### src/rtl/wavetable_loader.sv
// Wavetable loader: streams samples into the AWG table RAM at incrementing addresses.
// Optional running checksum enabled by defining WTL_CHECKSUM_EN.
module wavetable_loader #(
  parameter int DATA_WIDTH = 16,
  parameter int ADDR_WIDTH = 11
) (
  input  logic                  clk,
  input  logic                  reset,
  input  logic                  start,
  input  logic [ADDR_WIDTH:0]   length,
  input  logic                  abort,
  input  logic [DATA_WIDTH-1:0] s_data,
  input  logic                  s_valid,
  output logic                  s_ready,
  output logic                  wr_en,
  output logic [ADDR_WIDTH-1:0] wr_addr,
  output logic [DATA_WIDTH-1:0] wr_data,
  output logic                  busy,
  output logic                  done,
  output logic                  error,
  output logic [ADDR_WIDTH:0]   range,
  output logic [DATA_WIDTH-1:0] checksum
);

  localparam logic [ADDR_WIDTH:0] DEPTH = {1'b1, {ADDR_WIDTH{1'b0}}};
  localparam logic [ADDR_WIDTH:0] ONE   = {{ADDR_WIDTH{1'b0}}, 1'b1};

  typedef enum logic [1:0] {IDLE, LOAD, DONE} state_t;

  state_t              state, state_nxt;
  logic [ADDR_WIDTH:0] len_q;
  logic [ADDR_WIDTH:0] cnt;
  logic [ADDR_WIDTH:0] cnt_inc;
  logic                len_ok;
  logic                accept;
  logic                illegal;
  logic                xfer;
  logic                aborted;

  assign cnt_inc = cnt + ONE;
  assign len_ok  = (length != '0) && (length <= DEPTH);

  always_ff @(posedge clk) begin
    if (reset) state <= IDLE;
    else       state <= state_nxt;
  end

  always_comb begin
    state_nxt = state;
    accept    = 1'b0;
    illegal   = 1'b0;
    xfer      = 1'b0;
    aborted   = 1'b0;
    s_ready   = 1'b0;
    busy      = 1'b0;
    done      = 1'b0;
    case (state)
      IDLE: begin
        if (start) begin
          if (len_ok) begin
            accept    = 1'b1;
            state_nxt = LOAD;
          end else begin
            illegal = 1'b1;
          end
        end
      end
      LOAD: begin
        s_ready = 1'b1;
        busy    = 1'b1;
        // abort takes priority over a sample offered in the same cycle
        if (abort) begin
          aborted   = 1'b1;
          state_nxt = IDLE;
        end else if (s_valid) begin
          xfer = 1'b1;
          if (cnt_inc == len_q) state_nxt = DONE;
        end
      end
      DONE: begin
        busy      = 1'b1;
        done      = 1'b1;
        state_nxt = IDLE;
      end
      default: state_nxt = IDLE;
    endcase
  end

  always_ff @(posedge clk) begin
    if (reset) begin
      len_q   <= '0;
      cnt     <= '0;
      wr_en   <= 1'b0;
      wr_addr <= '0;
      wr_data <= '0;
      error   <= 1'b0;
      range   <= '0;
    end else begin
      wr_en <= xfer;
      if (xfer) begin
        wr_addr <= cnt[ADDR_WIDTH-1:0];
        wr_data <= s_data;
        cnt     <= cnt_inc;
      end
      if (accept) begin
        len_q <= length;
        cnt   <= '0;
        error <= 1'b0;
      end
      if (illegal || aborted) error <= 1'b1;
      if (state == DONE) range <= len_q;
    end
  end

`ifdef WTL_CHECKSUM_EN
  logic [DATA_WIDTH-1:0] sum_q;

  always_ff @(posedge clk) begin
    if (reset || accept) sum_q <= '0;
    else if (wr_en)      sum_q <= sum_q + wr_data;
  end

  assign checksum = sum_q;
`else
  assign checksum = '0;
`endif

endmodule

### config.mk
export PLATFORM = asap7
export DESIGN_NAME = wavetable_loader
export DESIGN_NICKNAME = d
export VERILOG_FILES = /design/src/rtl/wavetable_loader.sv
export SDC_FILE = /design/constraint.sdc
export NUM_CORES = 1
export LEC_CHECK = 0
export BUFFER_PORTS_ARGS = -buffer_cell BUFx3_ASAP7_75t_R
export CORE_ASPECT_RATIO = 1.75
export CORE_MARGIN = 1
export CORE_UTILIZATION = 44
export CORNER = WC
export CTS_BUF_LIST = BUFx8_ASAP7_75t_R
export DETAILED_ROUTE_END_ITERATION = 8
export HOLD_SLACK_MARGIN = 2.0
export PLACE_DENSITY = 0.73
export SETUP_SLACK_MARGIN = 50.0
export SLEW_MARGIN = 20
export SYNTH_ARGS = -nofsm -noshare
export SYNTH_HDL_FRONTEND = slang
export SYNTH_SLANG_ARGS = --single-unit
### constraint.sdc
# times in ps, capacitances in fF
create_clock -name clk -period 540 [get_ports clk]
set_clock_uncertainty 10 [all_clocks]
set_input_delay 54 -clock clk [delete_from_list [all_inputs] [get_ports clk]]
set_output_delay 54 -clock clk [all_outputs]
set_load 2 [all_outputs]
### asap7_excerpts/config.mk
# Some lines of asap7/config.mk
# The design's config.mk overrides what is set with ?=.
export DONT_USE_CELLS          = *x1p*_ASAP7* *xp*_ASAP7*
export DONT_USE_CELLS          += SDF* ICG*
export IO_PLACER_H             ?= M4
export IO_PLACER_V             ?= M5
export PLACE_DENSITY ?= 0.60
export MIN_ROUTING_LAYER       ?= M2
export MIN_CLK_ROUTING_LAYER   ?= M4
export MAX_ROUTING_LAYER       ?= M7
### asap7_excerpts/tech.lef
# Some lines of asap7/lef/asap7_tech_1x_201209.lef
LAYER M1
  TYPE ROUTING ;
  DIRECTION VERTICAL ;
  PITCH 0.036 ;
  WIDTH 0.018 ;
END M1
LAYER M2
  TYPE ROUTING ;
  DIRECTION HORIZONTAL ;
  WIDTH 0.018 ;
  PITCH 0.045 0.036 ;
END M2
LAYER M3
  TYPE ROUTING ;
  DIRECTION VERTICAL ;
  PITCH 0.036 ;
  WIDTH 0.018 ;
END M3
LAYER M4
  TYPE ROUTING ;
  DIRECTION HORIZONTAL ;
  PITCH 0.048 ;
  WIDTH 0.024 ;
END M4
LAYER M5
  TYPE ROUTING ;
  DIRECTION VERTICAL ;
  PITCH 0.048 ;
  WIDTH 0.024 ;
END M5
LAYER M6
  TYPE ROUTING ;
  DIRECTION HORIZONTAL ;
  PITCH 0.064 ;
  WIDTH 0.032 ;
END M6
LAYER M7
  TYPE ROUTING ;
  DIRECTION VERTICAL ;
  PITCH 0.064 ;
  WIDTH 0.032 ;
  TYPE ROUTING ;
  DIRECTION VERTICAL ;
END M7
# Some lines of asap7/lef/asap7sc7p5t_28_R_1x_220121a.lef
SITE asap7sc7p5t
  CLASS CORE ;
  SIZE 0.054 BY 0.270 ;
END asap7sc7p5t
### asap7_excerpts/setRC.tcl
# Some lines of asap7/setRC.tcl
# Resistance in kohm and capacitance in fF, per um of wire. Final timing uses extracted values instead.
set_layer_rc -layer M2 -resistance 4.62311E-02 -capacitance 1.84542E-01
set_layer_rc -layer M3 -resistance 3.63251E-02 -capacitance 1.53955E-01
set_layer_rc -layer M4 -resistance 2.03083E-02 -capacitance 1.89434E-01
set_layer_rc -layer M5 -resistance 1.93005E-02 -capacitance 1.71593E-01
set_layer_rc -layer M6 -resistance 1.18619E-02 -capacitance 1.76146E-01
set_layer_rc -layer M7 -resistance 1.25311E-02 -capacitance 1.47030E-01
set_wire_rc -signal -resistance 3.23151E-02 -capacitance 1.73323E-01
set_wire_rc -clock -resistance 5.13971E-02 -capacitance 1.44549E-01
### asap7_excerpts/cells.lib
/* Excerpt of the cell library that the flow read, with its values unchanged. Cells: for some kinds
   of gate, the type with the most instances after synthesis (run 1). It also covers part of the
   worst setup path after synthesis (run 1). Delay tables are given for some arcs of that path, cut
   to the rows and columns near its slews and loads. Where several tables fit an arc's edges, the
   slowest sets its delay; tables that set no delay on this path are left out. Further tables are
   examples, with their first few index points only. All files have the units and conditions of the
   first. Everything else is left out. */
/* asap7/lib/NLDM/asap7sc7p5t_INVBUF_RVT_SS_nldm_220122.lib.gz */
library (asap7sc7p5t_INVBUF_RVT_SS_nldm_211120) {
  delay_model : table_lookup;
  capacitive_load_unit (1,ff);
  leakage_power_unit : "1pW";
  time_unit : "1ps";
  voltage_unit : "1V";
  input_threshold_pct_fall : 50;
  input_threshold_pct_rise : 50;
  nom_temperature : 100;
  nom_voltage : 0.63;
  output_threshold_pct_fall : 50;
  output_threshold_pct_rise : 50;
  slew_lower_threshold_pct_fall : 10;
  slew_lower_threshold_pct_rise : 10;
  slew_upper_threshold_pct_fall : 90;
  slew_upper_threshold_pct_rise : 90;
  operating_conditions (PVT_0P63V_100C) {
    process : 1;
    temperature : 100;
    voltage : 0.63;
  }
  lu_table_template (delay_template_7x7_x1) {
    variable_1 : input_net_transition;
    variable_2 : total_output_net_capacitance;
  }
  power_lut_template (power_template_7x7_x1) {
    variable_1 : input_transition_time;
    variable_2 : total_output_net_capacitance;
  }
  cell (BUFx2_ASAP7_75t_R) {
    area : 0.0729;
    leakage_power () {
      value : 1885.9;
    }
    pin (Y) {
      direction : output;
      function : "A";
      internal_power () {
        related_pin : "A";
        rise_power (power_template_7x7_x1) {
          index_1 ("5, 10");
          index_2 ("1.44, 2.88");
          values ( \
            "0.136934, 0.143171", \
            "0.135041, 0.141069" \
          );
        }
      }
    }
    pin (A) {
      direction : input;
      capacitance : 0.5065;
    }
  }
  cell (BUFx6f_ASAP7_75t_R) {
    area : 0.1458;
    pin (Y) {
      direction : output;
      function : "A";
      timing () {
        related_pin : "A";
        timing_sense : positive_unate;
        timing_type : combinational;
        cell_fall (delay_template_7x7_x1) {
          index_1 ("20, 40");
          index_2 ("2.88, 5.76, 11.52");
          values ( \
            "28.8082, 32.1925, 37.8381", \
            "35.6888, 39.0962, 44.7122" \
          );
        }
      }
    }
    pin (A) {
      direction : input;
      capacitance : 1.11924;
    }
  }
  cell (INVx1_ASAP7_75t_R) {
    area : 0.04374;
    leakage_power () {
      value : 707.158;
    }
    pin (Y) {
      direction : output;
      function : "!A";
    }
    pin (A) {
      direction : input;
      capacitance : 0.578766;
    }
  }
}
/* asap7/lib/NLDM/asap7sc7p5t_OA_RVT_SS_nldm_211120.lib.gz */
library (asap7sc7p5t_OA_RVT_SS_nldm_211120) {
  cell (OA211x2_ASAP7_75t_R) {
    area : 0.11664;
    leakage_power () {
      value : 2244.72;
    }
    pin (Y) {
      direction : output;
      function : "(A1 * B * C) + (A2 * B * C)";
    }
    pin (A1) {
      direction : input;
      capacitance : 0.452518;
    }
    pin (A2) {
      direction : input;
      capacitance : 0.481403;
    }
    pin (B) {
      direction : input;
      capacitance : 0.364942;
    }
    pin (C) {
      direction : input;
      capacitance : 0.375156;
    }
  }
}
/* asap7/lib/NLDM/asap7sc7p5t_SEQ_RVT_SS_nldm_220123.lib */
library (asap7sc7p5t_SEQ_RVT_SS_nldm_220123) {
  lu_table_template (delay_template_7x7) {
    variable_1 : input_net_transition;
    variable_2 : total_output_net_capacitance;
  }
  power_lut_template (passive_power_template_7x1) {
    variable_1 : input_transition_time;
  }
  cell (DFFHQNx1_ASAP7_75t_R) {
    area : 0.2916;
    leakage_power () {
      value : 3148.24;
    }
    pin (QN) {
      direction : output;
      function : "IQN";
      timing () {
        related_pin : "CLK";
        timing_sense : non_unate;
        timing_type : rising_edge;
        cell_fall (delay_template_7x7) {
          index_1 ("5, 10, 20");
          index_2 ("2.88, 5.76");
          values ( \
            "90.3294, 109.369", \
            "92.1511, 111.196", \
            "95.7604, 114.813" \
          );
        }
      }
    }
    pin (CLK) {
      direction : input;
      capacitance : 0.446638;
      internal_power () {
        when : "(!D * !QN)";
        fall_power (passive_power_template_7x1) {
          index_1 ("5, 10, 20");
          values ( \
            "0.451302, 0.449199, 0.445102" \
          );
        }
      }
    }
    pin (D) {
      direction : input;
      capacitance : 0.524726;
    }
    ff (IQN,IQNN) {
      clocked_on : "CLK";
      next_state : "!D";
    }
  }
}
/* asap7/lib/NLDM/asap7sc7p5t_SIMPLE_RVT_SS_nldm_211120.lib.gz */
library (asap7sc7p5t_SIMPLE_RVT_SS_nldm_211120) {
  lu_table_template (delay_template_7x7_x1) {
    variable_1 : input_net_transition;
    variable_2 : total_output_net_capacitance;
  }
  cell (AND4x2_ASAP7_75t_R) {
    area : 0.11664;
    pin (Y) {
      direction : output;
      function : "(A * B * C * D)";
      timing () {
        related_pin : "D";
        timing_sense : positive_unate;
        timing_type : combinational;
        cell_rise (delay_template_7x7_x1) {
          index_1 ("20, 40");
          index_2 ("1.44, 2.88");
          values ( \
            "55.3168, 62.7108", \
            "58.718, 66.1273" \
          );
        }
      }
    }
    pin (A) {
      direction : input;
      capacitance : 0.551918;
    }
    pin (B) {
      direction : input;
      capacitance : 0.510145;
    }
    pin (C) {
      direction : input;
      capacitance : 0.506516;
    }
    pin (D) {
      direction : input;
      capacitance : 0.524189;
    }
  }
  cell (AND5x1_ASAP7_75t_R) {
    area : 0.11664;
    pin (Y) {
      direction : output;
      function : "(A * B * C * D * E)";
      timing () {
        related_pin : "E";
        timing_sense : positive_unate;
        timing_type : combinational;
        cell_rise (delay_template_7x7_x1) {
          index_1 ("20, 40");
          index_2 ("5.76, 11.52, 23.04");
          values ( \
            "94.8604, 132.645, 206.566", \
            "98.1136, 135.908, 209.819" \
          );
        }
      }
    }
    pin (A) {
      direction : input;
      capacitance : 0.481024;
    }
    pin (B) {
      direction : input;
      capacitance : 0.433086;
    }
    pin (C) {
      direction : input;
      capacitance : 0.431762;
    }
    pin (D) {
      direction : input;
      capacitance : 0.431474;
    }
    pin (E) {
      direction : input;
      capacitance : 0.469494;
    }
  }
  cell (OR5x1_ASAP7_75t_R) {
    area : 0.11664;
    pin (Y) {
      direction : output;
      function : "(A) + (B) + (C) + (D) + (E)";
      timing () {
        related_pin : "D";
        timing_sense : positive_unate;
        timing_type : combinational;
        cell_fall (delay_template_7x7_x1) {
          index_1 ("10, 20, 40, 80");
          index_2 ("0.72, 1.44, 2.88");
          values ( \
            "70.6704, 77.7571, 88.9359", \
            "72.6214, 79.7066, 90.896", \
            "75.9131, 82.9926, 94.1743", \
            "81.584, 88.6694, 99.8168" \
          );
        }
      }
    }
    pin (A) {
      direction : input;
      capacitance : 0.483058;
    }
    pin (B) {
      direction : input;
      capacitance : 0.434739;
    }
    pin (C) {
      direction : input;
      capacitance : 0.433194;
    }
    pin (D) {
      direction : input;
      capacitance : 0.434474;
    }
    pin (E) {
      direction : input;
      capacitance : 0.47167;
    }
  }
  cell (XOR2x2_ASAP7_75t_R) {
    area : 0.16038;
    pin (Y) {
      direction : output;
      function : "(A * !B) + (!A * B)";
      timing () {
        related_pin : "B";
        timing_sense : negative_unate;
        timing_type : combinational;
        when : "A";
        cell_rise (delay_template_7x7_x1) {
          index_1 ("20, 40");
          index_2 ("1.44, 2.88");
          values ( \
            "53.2917, 59.2748", \
            "59.9333, 65.8999" \
          );
        }
      }
    }
    pin (A) {
      direction : input;
      capacitance : 0.847255;
    }
    pin (B) {
      direction : input;
      capacitance : 0.901156;
    }
  }
}
### Word-level counts from Yosys, hierarchy flattened

Cells that the tools add are included.

| storage, ports and cells | value |
|---|---|
| bits in registers | 67 |
| output and inout port bits | 60 |
| logic and storage cells | 47 |

| cells by class | value |
|---|---|
| add/sub/neg operators | 1 |
| magnitude comparators | 1 |
| equality and inequality tests | 7 |
| muxes and demuxes | 22 |
| reductions and logical operators | 8 |

Operators by type and width:

| kind | number |
|---|---|
| $mux W1 | 16 |
| $add A12 B1 Y12 const B | 1 |
| $eq A12 B12 Y1 | 1 |
| $le A12 B12 Y1 const B | 1 |
| $reduce_bool A12 Y1 | 1 |
| $mux W2 | 5 |
| $ne A3 B3 Y1 const B | 2 |
| $ne A2 B2 Y1 const B | 2 |
| $pmux W2 S2 | 1 |
| $reduce_and A4 Y1 | 1 |
| $reduce_or A2 Y1 | 2 |
| $eq A2 B1 Y1 const B | 1 |
| $eq A2 B2 Y1 const B | 1 |
| $logic_not A2 Y1 | 1 |
| $reduce_bool A2 Y1 | 1 |
| $logic_and A1 B1 Y1 | 1 |
| $logic_or A1 B1 Y1 | 1 |

### Logic depth before layout (Yosys ltp)

Gate-level depths: netlist (run 1).

| depth | value |
|---|---|
| word-level depth | 7 |
| depth in mapped cells | 8 |
| gate-level depth less buffers | 6 |

### Worst setup path after synthesis (run 1)

Ideal clock, no wire load.

| timing | value |
|---|---|
| path kind | reg-to-reg |
| start | reg cnt[3] |
| end | reg state[1] |
| setup time | 30.0 ps |
| arrival | 502.3 ps |
| data required time | 500.0 ps |
| slack | -2.3 ps |
| cell stages (with the launch flop) | 8 |
| cell sequence | DFFHQNx1 > OR5x1 > BUFx6f > OR5x1 > XNOR2x1 > XOR2x2 > AND5x1 > AND4x2 |

| on the way | value |
|---|---|
| word-level cells in the longest chain between the ends | 4 |

RTL lines:

| element | RTL line | text |
|---|---|---|
| start, declared | 32 | `logic [ADDR_WIDTH:0] cnt;` |
| start signal, assigned | 103 | `cnt <= cnt_inc;` |
| $add A12 B1 Y12 | 40 | `assign cnt_inc = cnt + ONE;` |
| $eq A12 B12 Y1 | 77 | `if (cnt_inc == len_q) state_nxt = DONE;` |
| $ne A3 B3 Y1 (no source line) | - |  |
| $reduce_and A4 Y1 (no source line) | - |  |
| end signal, assigned | 45 | `else state <= state_nxt;` |
| end, declared | 30 | `state_t state, state_nxt;` |

No other way between the ends.
A chain may end at the register's enable or synchronous reset.

### Final worst setup path (run 1)

| timing | value |
|---|---|
| start | reg cnt[1] |
| end | reg state[1] |

The elaborated chain is that of the path after synthesis.

### Use of the excerpt's cells after synthesis (run 1)

Cells by type:

| cell type | number | area of all instances (µm²) |
|---|---|---|
| BUFx2 | 86 | 6.269 |
| DFFHQNx1 | 67 | 19.537 |
| INVx1 | 58 | 2.537 |
| OA211x2 | 53 | 6.182 |
| XOR2x2 | 5 | 0.802 |
| BUFx6f | 3 | 0.437 |
| OR5x1 | 3 | 0.350 |
| AND4x2 | 1 | 0.117 |
| AND5x1 | 1 | 0.117 |
| other types (22) | 141 | 14.347 |
| all cells | 418 | 50.695 |

### Slew, load and delay along the worst setup path after synthesis (run 1)

Ideal clock, no wire load.

| launch | value |
|---|---|
| path kind | reg-to-reg |
| launch clock arrival | 0.0 ps |

Arcs:

| cell type | arc | edge in and out | input slew (ps) | load capacitance (fF) | cell delay (ps) | arrival at the output (ps) |
|---|---|---|---|---|---|---|
| DFFHQNx1 | CLK -> QN | rise -> fall | 0.0 | 4.31 | 97.9 | 97.9 |
| OR5x1 | D -> Y | fall -> fall | 68.2 | 1.12 | 83.8 | 181.8 |
| BUFx6f | A -> Y | fall -> fall | 31.0 | 6.19 | 36.4 | 218.2 |
| OR5x1 | D -> Y | fall -> fall | 18.1 | 1.40 | 79.0 | 297.1 |
| XNOR2x1 | B -> Y | fall -> fall | 34.1 | 1.38 | 39.1 | 336.3 |
| XOR2x2 | B -> Y | fall -> rise | 24.2 | 1.38 | 54.5 | 390.7 |
| AND5x1 | E -> Y | rise -> rise | 20.0 | 0.52 | 60.5 | 451.2 |
| AND4x2 | D -> Y | rise -> rise | 22.8 | 0.52 | 51.1 | 502.3 |

| end of the path | value |
|---|---|
| arrival | 502.3 ps |
| data required time | 500.0 ps |
| slack | -2.3 ps |

==> impl_metrics.tcl, run 1 <==
set metrics [dict create \
    grt.total_usage_pct 7.13 \
    final_nets 475 \
    ant_nets 0 \
    syn-cell-area_um2 50.7 \
    max_slew_margin_pct 45.6 \
    drv_slew 0 \
    critPathCaptureType "register" \
    synthCells 418 \
    cts.path.max_buffers 2 \
    start_util_pct 44.9 \
    hold_end "wr_addr[0]$_SDFFE_PP0P_" \
    yosysWarnings 1 \
    grt_pass1_wl_mm 1.49 \
    gp_congestion 0.512 \
    cp_cell_sequence "OR5x1 > OR5x1 > XNOR2x1 > XOR2x2 > AND5x1 > AND4x2" \
    cts_sinks 67 \
    avgSynthCellArea_um2 0.121 \
    peakVddDrop_uv 1090 \
    fin_crit_sh_pct 90.7 \
    die_w_um 10.1 \
    grt_pass1_vias 3310 \
    drive_gt1_share_pct 45.0 \
    clock_latency_ps 75 \
    yosysUniqueCellTypes 31 \
    cp_common_cell "OR5x1" \
    synth_comb_area_leader "compound AO/OA/AOI/OAI gates" \
    place_inst 534 \
    io_pins 93 \
    maxCapViolCount 0 \
    vias 3263 \
    reg2reg_depth 6 \
    status "complete, no violations" \
    min_delay_path_depth 3 \
    cts_max_level 3 \
    worst_r2r_endpoint "state[1]$_SDFFE_PP0P_" \
    crit_buf_inv 0 \
    r2r-start "cnt[1]$_SDFFE_PP0P_" \
    ys_seq_area_share_pct 38.5 \
    min_period_ps 490 \
    timing.fmax_mhz 2040 \
    rsz0062_at_grt "true" \
    start_kind "register" \
    vias_per_cell 5.95 \
    numPortBuffers 76 \
    fp.dieH_um 16.2 \
    hold_start "reset" \
    coreArea_um2 113 \
    clk_pin_slew_ps 21 \
    grt-ovfl-total 0 \
    die-area_um2 164 \
    slowest_stage "OR5x1" \
    first_iter_violations 39 \
    fp-row-count 52 \
    synth_ff_type "DFFHQNx1" \
    cts_setup_buffers 0 \
    synthSimpleGateAreaFrac_pct 15.1 \
    numCtsBuffers 9 \
    cpPeakStageDelay_ps 98 \
    leakagePower_nw 797 \
    wl_per_cell_um 1.69 \
    ys_ff_latch 67 \
    drc 0 \
    async_flop_share_pct 0 \
    finalHoldViolCount 0 \
    grt_max_degree 40 \
    hold_class "input pin to register" \
    critical_path.top_delay_family "simple AND/OR/NAND/NOR gates" \
    syn2layout_area_growth_pct 12.4 \
    synth_xor_area_share_pct 6.99 \
    wirelength_um 926 \
    finalNonFillerCells 548 \
    critPathMaxFanout 5 \
    first_pass_iters 2 \
    setup_tns_ps 0 \
    cts_tree "built" \
    required_ps 584 \
    critPathKind "register to register" \
    dp_hpwl_um 710 \
    cellPowerDensity_nw_per_um2 4250 \
    n_antenna_cell 0 \
    critical_path_arrival_ps 534 \
    cts_root_buffer "BUFx8" \
    rrSetupSlack_ps 50 \
    placed_area_um2 55.0 \
    worst-slew-pin-transition_ps 174 \
    synth_fa_ha_area_share_pct 0 \
    setup_viol 0 \
    synth_compound_area_share_pct 20.5 \
    final_area_um2 57.0 \
]
## cell families (layout without fill, tap and decap cells)
| family | after synthesis | after routing |
|---|---|---|
| other | 1 | 16 |
| xor gates and xnor gates | 22 | 22 |
| and+or+nand+nor | 82 | 82 |
| buffers and inverters | 149 | 160 |
| DFF | 67 | 67 |
| AOI/OAI and AO/OA | 97 | 97 |
## metal layers
layer | wire [µm] | global-route usage, %
M2 | 329 | 13.5
M6 | 0 | 0
M7 | 0 | 0
M3 | 468 | 15.0
M4 | 80 | 2.94
M5 | 47 | 3.26
## worst register-to-register path: stages, from the launching register on
cell and delay [ps]:
DFFHQNx1 80, OR5x1 98, OR5x1 78, XNOR2x1 41
XOR2x2 55, AND5x1 55, AND4x2 53
## state kept, by name (all words and copies together) (netlist names)
signal and flops:
wr_en 1, range 12, state 2, wr_data 16, cnt 12, error 1, len_q 12, wr_addr 11
## timing repair
action,4_1_cts,5_1_grt
gates resized for setup,0,2
hold endpoints to repair,1,0
hold buffers,1,0
endpoints found under the setup margin,1,8
pin swaps,1,1
## power by group
part | leakage, nW | switching (W) | internal [W] | total (W)
combinational | 591 | 0.0000148 | 0.0000171 | 0.0000325
clock | 33.2 | 0.0000401 | 0.0000461 | 0.0000862
sequential | 173 | 0.00000241 | 0.000121 | 0.000123
total | 797 | 0.0000573 | 0.000184 | 0.000242
## Yosys cell counts (2+ instances only)
cell      count  area [µm²]
NAND2x1      24        2.10
INVx1        58        2.54
AND4x1        2       0.204
BUFx6f        3       0.437
AND3x1       13        1.14
OAI21x1       5       0.583
OA21x2        4       0.408
OA211x2      53        6.18
OR5x1         3       0.350
AO21x1       31        2.71
AND2x2       10       0.875
XNOR2x2      16        2.57
BUFx2        86        6.27
OR4x1         5       0.510
XOR2x2        5       0.802
OR2x4         2       0.233
NOR2x1        4       0.350
OR3x1        11       0.962
AOI21x1       3       0.350
OR4x2         2       0.233
OR2x2         2       0.175
DFFHQNx1     67        19.5
## worst max path at each step
stage	start	to	cells past startpoint
after CTS	cnt[3]$_SDFFE_PP0P_	state[1]$_SDFFE_PP0P_	6
after detailed placement	cnt[4]$_SDFFE_PP0P_	state[1]$_SDFFE_PP0P_	6
after global placement	cnt[4]$_SDFFE_PP0P_	state[1]$_SDFFE_PP0P_	6
final	cnt[1]$_SDFFE_PP0P_	state[1]$_SDFFE_PP0P_	6
after global routing	cnt[1]$_SDFFE_PP0P_	state[1]$_SDFFE_PP0P_	6
after floorplan	cnt[2]$_SDFFE_PP0P_	state[1]$_SDFFE_PP0P_	7
## layout by cell type (no fill, tap or decap), types with 4 or more instances in the layout
cell / n
OA211x2: 53
XOR2x2: 5
OAI21x1: 5
OA21x2: 4
NOR2x1: 4
OR3x1: 11
AO21x1: 31
AND2x2: 9
BUFx8: 9
BUFx2: 12
BUFx3: 77
DFFHQNx1: 67
OR4x1: 5
XNOR2x2: 16
AND3x1: 13
NAND2x1: 23
TIELOx1: 16
INVx1: 58
## stage by stage
stage	utilization (%)	worst slack (ps)	power [W]	hold WS, ps
after floorplan	-	19.7	0.000155	38.9
after global placement	48.7	44.0	0.000159	64.5
after detailed placement	48.7	38.3	0.000159	64.9
after CTS	50.3	50.0	0.000244	6.82
after global routing	50.5	38.7	0.000250	7.09
final	50.5	50.4	0.000242	8.62
## layout make-up
class	instances	area [µm²]
Sequential cell	67	19.5
Clock buffer	9	1.57
Clock inverter	4	0.262
Tie cell	16	0.700
Inverter	58	2.55
Multi-Input combinational cell	201	21.7
Tap cell	104	3.03
Fill cell	614	56.0
Timing Repair Buffer	89	7.61
No activity file was read; power rests on OpenSTA's default activity.
==> inputs of run 2 (changes only) <==
--- a/config.mk
+++ b/config.mk
@@ -8,12 +8,12 @@
 export BUFFER_PORTS_ARGS = -buffer_cell BUFx3_ASAP7_75t_R
 export CORE_ASPECT_RATIO = 1.75
 export CORE_MARGIN = 1
-export CORE_UTILIZATION = 44
+export CORE_UTILIZATION = 50
 export CORNER = WC
 export CTS_BUF_LIST = BUFx8_ASAP7_75t_R
 export DETAILED_ROUTE_END_ITERATION = 8
 export HOLD_SLACK_MARGIN = 2.0
-export PLACE_DENSITY = 0.73
+export PLACE_DENSITY = 0.81
 export SETUP_SLACK_MARGIN = 50.0
 export SLEW_MARGIN = 20
 export SYNTH_ARGS = -nofsm -noshare
==> run 2 against run 1 <==
Die area down 10%. Wire length shrank 0.86%. Worst setup slack gained 2.2 ps. Clock power is 4.6% higher. First-iteration DRC count decreased by 2.6%. Combinational power about the same. Sequential power about the same. Total power is 1.7% higher.
==> impl_metrics.tcl, run 2 (same netlist as run 1, synthesis figures left out) <==
set metrics [dict create \
    drv_slew 0 \
    critPathCaptureType "register" \
    leakagePower_nw 800 \
    p_sw_w 0.0000567 \
    seq_area_um2 19.5 \
    reg2reg_depth 6 \
    start_kind "register" \
    cts.path.max_buffers 2 \
    n_fill_cell 544 \
    critical_path_arrival_ps 531 \
    fp.dieH_um 15.3 \
    critPathMaxFanout 5 \
    status "complete, no violations" \
    grt-ovfl-total 0 \
    clk_pin_slew_ps 21 \
    fp-row-count 49 \
    clock_latency_ps 74 \
    rsz0062_at_grt "true" \
    drive_gt1_share_pct 45.1 \
    io_pins 93 \
    power_frac_seq_pct 50.1 \
    numCtsBuffers 9 \
    finalHoldViolCount 0 \
    worst-slew-pin-transition_ps 162 \
    n_antenna_cell 0 \
    cpPeakStageDelay_ps 97 \
    peakVddDrop_uv 1210 \
    cts_resized 0 \
    grt.total_usage_pct 8.11 \
    rrSetupSlack_ps 53 \
    fin_crit_sh_pct 90.3 \
    pre_cts_slack_ps 39.1 \
    max_slew_margin_pct 49.4 \
    maxCapViolCount 0 \
    p_comb_share_pct 13.2 \
    grt_max_degree 37 \
    cellPowerDensity_nw_per_um2 4320 \
    largest_register_ffs 16 \
    worst_slack_ps 52.6 \
    critPathKind "register to register" \
    coreArea_um2 100 \
    min_period_ps 487 \
    die-area_um2 147 \
    layout_commonest_cell "BUFx3" \
    grt_pass1_wl_mm 1.49 \
    numPortBuffers 76 \
    required_ps 583 \
    p_sw_share_pct 23.1 \
    wirelength_um 918 \
    min_delay_path_depth 3 \
    syn2layout_area_growth_pct 12.5 \
    setup_tns_ps 0 \
    drc 0 \
    finalPower_w 0.000246 \
    vias_per_cell 6.06 \
    ant_nets 0 \
    first_pass_iters 3 \
    wl_per_cell_um 1.68 \
    final_nets 477 \
    cts_sinks 67 \
    start_util_pct 50.7 \
    timing.fmax_mhz 2050 \
    multiInputGateArea_um2 21.6 \
    clock_power_share_pct 36.7 \
    slowest_stage "OR5x1" \
    grt_pass1_vias 3274 \
    dp_hpwl_um 702 \
    gp_congestion 0.519 \
    cts_tree "built" \
    die_w_um 9.61 \
    cp_cell_sequence "OR5x1 > OR5x1 > XNOR2x1 > XOR2x2 > AND5x1 > AND4x2" \
    vias 3307 \
    hold_class "input pin to register" \
    cp_common_cell "OR5x1" \
    cts_max_level 3 \
    first_iter_violations 38 \
    cts_root_buffer "BUFx8" \
    regMostFlops "wr_data" \
    p_int_w 0.000189 \
    setup_viol 0 \
    mostFrequentLayoutCells "77 x BUFx3, 67 x DFFHQNx1, 59 x INVx1" \
]
-- run 2: timing repair --
action / CTS / global route
setup endpoints to repair: 1 / 1
cloned: 0 / 0
endpoints found under the hold margin: 1 / 0
pin swaps: 1 / 1
setup buffers: 1 / 0
hold buffers: 1 / 0
-- run 2: area by class of cell --
cell class,instances,area share [%]
multi-input cells,201,37.9
flip-flops and latches,67,34.3
repair buffers,91,13.6
well taps,98,5.01
inverters,58,4.47
clock buffers,10,3.07
tie cells,16,1.23
clock inverters,5,0.460
-- run 2: routing by layer --
| metal | GRT usage [%] | wire length, µm | vias to the layer above | share of wire, % |
|---|---|---|---|---|
| M7 | 0 | 0 | - | 0 |
| M6 | 0 | 0 | 0 | 0 |
| M5 | 3.64 | 46 | 0 | 5.0 |
| M4 | 3.86 | 83 | 52 | 9.0 |
| M3 | 16.8 | 470 | 160 | 51 |
| M2 | 15.4 | 317 | 1747 | 35 |
| M1 | - | - | 1348 | - |
-- run 2: worst max-delay path: cells and delay by family, from the launching register on --
family	cells	cell delay, ps
xor gates and xnor gates	2	96
DFF	1	79
and+or+nand+nor	4	282
-- run 2: path summary, 6_finish.rpt --
kind	from	to
setup / recovery	cnt[3]$_SDFFE_PP0P_	state[1]$_SDFFE_PP0P_
hold / removal	reset	wr_addr[0]$_SDFFE_PP0P_
setup reg to reg	cnt[3]$_SDFFE_PP0P_	state[1]$_SDFFE_PP0P_
hold reg to reg	wr_addr[0]$_SDFFE_PP0P_	wr_addr[0]$_SDFFE_PP0P_
-- run 2: per-stage QoR --
stage | hold slack, ps | utilization (%) | area [µm²] | instances
after detailed placement | 64.8 | 54.9 | 54.9 | 529
after global placement | 64.3 | 54.9 | 54.9 | 529
after floorplan | 38.9 | - | 51.4 | 433
after CTS | 6.81 | 57.0 | 57.0 | 546
final | 9.67 | 57.0 | 57.0 | 546
after global routing | 8.13 | 57.0 | 57.0 | 546
-- run 2: power by group through the flow --
stage               Clock [W]  Sequential [W]  Combinational, W
finish              0.0000902        0.000123         0.0000325
global route        0.0000950        0.000124         0.0000342
CTS                 0.0000916        0.000123         0.0000325
detailed placement          0        0.000127         0.0000323
global placement            0        0.000127         0.0000319
floorplan                   0        0.000127         0.0000281
==> inputs of run 3 (changes only) <==
--- a/config.mk
+++ b/config.mk
@@ -14,6 +14,7 @@
 export DETAILED_ROUTE_END_ITERATION = 8
 export HOLD_SLACK_MARGIN = 2.0
 export PLACE_DENSITY = 0.81
+export RECOVER_POWER = 50
 export SETUP_SLACK_MARGIN = 50.0
 export SLEW_MARGIN = 20
 export SYNTH_ARGS = -nofsm -noshare
==> run 3 against run 2 <==
Non-clock buffer count stayed put. Wire length is 0.22% lower. Via count is 0.48% lower. Worst hold slack worse by 0.091 ps. Global-route usage stayed put. Critical path depth stayed put. Utilization is 0.61 points lower. Clock power hardly changed. Worst setup slack worse by 0.64 ps. Die area stayed put. Flip-flop and latch count stayed put.
==> impl_metrics.tcl, run 3 (same netlist as run 1, synthesis figures left out) <==
set metrics [dict create \
    status "complete, no violations" \
    cellPowerDensity_nw_per_um2 4350 \
    cp_cell_sequence "OR5x1 > OR5x1 > XNOR2x1 > XOR2x2 > AND5x1 > AND4x2" \
    leakagePower_nw 757 \
    io_pins 93 \
    first_iter_violations 50 \
    n_antenna_cell 0 \
    m2Wirelength_um 321 \
    clk_pin_slew_ps 21 \
    cts_resized 0 \
    regMostFlops "wr_data" \
    drv_slew 0 \
    required_ps 583 \
    drive_gt1_share_pct 45.1 \
    wirelength_um 916 \
    vias_per_cell 6.03 \
    first_pass_iters 4 \
    grt_pass1_vias 3274 \
    gp_congestion 0.519 \
    critPathCaptureType "register" \
    cts_max_level 3 \
    clock_latency_ps 74 \
    start_util_pct 50.7 \
    cts_tree "built" \
    timing.fmax_mhz 2050 \
    dr_wl_m4_um 79 \
    rsz0062_at_grt "true" \
    grt-ovfl-total 0 \
    fp.dieH_um 15.3 \
    cpPeakStageDelay_ps 97 \
    final_area_um2 56.4 \
    die_w_um 9.61 \
    critical_path_arrival_ps 531 \
    largest_register_ffs 16 \
    peakVddDrop_uv 1230 \
    syn2layout_area_growth_pct 11.3 \
    grt_pass1_wl_mm 1.49 \
    fin_crit_sh_pct 90.4 \
    slowest_stage "OR5x1" \
    critPathMaxFanout 5 \
    cts.path.max_buffers 2 \
    dp_hpwl_um 702 \
    cts_root_buffer "BUFx8" \
    ant_nets 0 \
    critPathKind "register to register" \
    wl_per_cell_um 1.68 \
    cts_sinks 67 \
    worst-slew-pin-transition_ps 163 \
    finalPower_w 0.000245 \
    mostFrequentLayoutCells "67 x DFFHQNx1, 59 x INVx1, 56 x BUFx2" \
    placed_area_um2 54.9 \
    max_slew_margin_pct 49.2 \
    finalHoldViolCount 0 \
    finalNonFillerCells 546 \
    coreArea_um2 100 \
    vias 3291 \
    setup_tns_ps 0 \
    hold_class "input pin to register" \
    final_nets 477 \
    numPortBuffers 76 \
    drc 0 \
    grt.total_usage_pct 8.11 \
    grt_max_degree 37 \
    m3_length_um 474 \
    start_kind "register" \
    setup_viol 0 \
    die-area_um2 147 \
    final_core_util_pct 56.4 \
    cp_common_cell "OR5x1" \
    layout_commonest_cell "DFFHQNx1" \
    min_period_ps 488 \
    numCtsBuffers 9 \
    maxCapViolCount 0 \
    place_inst 529 \
    fp-row-count 49 \
]
## run 3: cell types whose count changed in the layout (fill, tap and decap cells not counted)
cell | before | now
BUFx2 | 14 | 56
BUFx3 | 77 | 35
## run 3: worst paths after layout
check,slack (ps),to,cells past startpoint,from
worst min register to register,95,wr_addr[0]$_SDFFE_PP0P_,2,wr_addr[0]$_SDFFE_PP0P_
worst min-delay path,10,wr_addr[0]$_SDFFE_PP0P_,3,reset
worst max register to register,52,state[1]$_SDFFE_PP0P_,6,cnt[4]$_SDFFE_PP0P_
worst max-delay path,52,state[1]$_SDFFE_PP0P_,6,cnt[4]$_SDFFE_PP0P_
## run 3: power breakdown
part / switching, W / total [W] / internal [W] / leakage, nW
sequential: 0.00000241 / 0.000123 / 0.000121 / 173
clock: 0.0000397 / 0.0000903 / 0.0000506 / 35.8
combinational: 0.0000147 / 0.0000318 / 0.0000165 / 548
total: 0.0000568 / 0.000245 / 0.000188 / 757
## run 3: worst max-delay path, delay by kind of cell, from the launching register on
kind	cells	cell delay (ps)
XOR/XNOR	2	96
flip-flops	1	80
AND/OR/NAND/NOR	4	281
## run 3: layout make-up
class / count / area, µm²
clock buffer: 10 / 1.75
clock inverter: 5 / 0.262
fill: 573 / 43.6
inverter: 58 / 2.55
multi-input combinational: 201 / 21.6
sequential: 67 / 19.5
tap: 98 / 2.86
tie: 16 / 0.700
timing repair buffer: 91 / 7.14
## run 3: stage by stage
| step | hold slack, ps | setup slack [ps] |
|---|---|---|
| 6_report | 9.58 | 52.0 |
| 3_3_place_gp | 64.3 | 45.7 |
| 4_1_cts | 6.81 | 50.6 |
| 2_1_floorplan | 38.9 | 19.7 |
| 5_1_grt | 8.13 | 40.5 |
| 3_5_place_dp | 64.8 | 39.1 |
## run 3: what timing repair did
item                                   CTS  global route
setup endpoints to repair                1             1
endpoints found under the hold margin    1             0
setup buffers                            1             0
hold buffers                             1             0
pin swaps                                1             1
## run 3: metal layers
metal  GRT usage, %  share of wire, %  up-vias
M7                0                 0        -
M6                0                 0        0
M5             3.64               4.5        0
M4             3.86               8.6       51
M3             16.8                52      151
M1                -                 -     1348
M2             15.4                35     1741
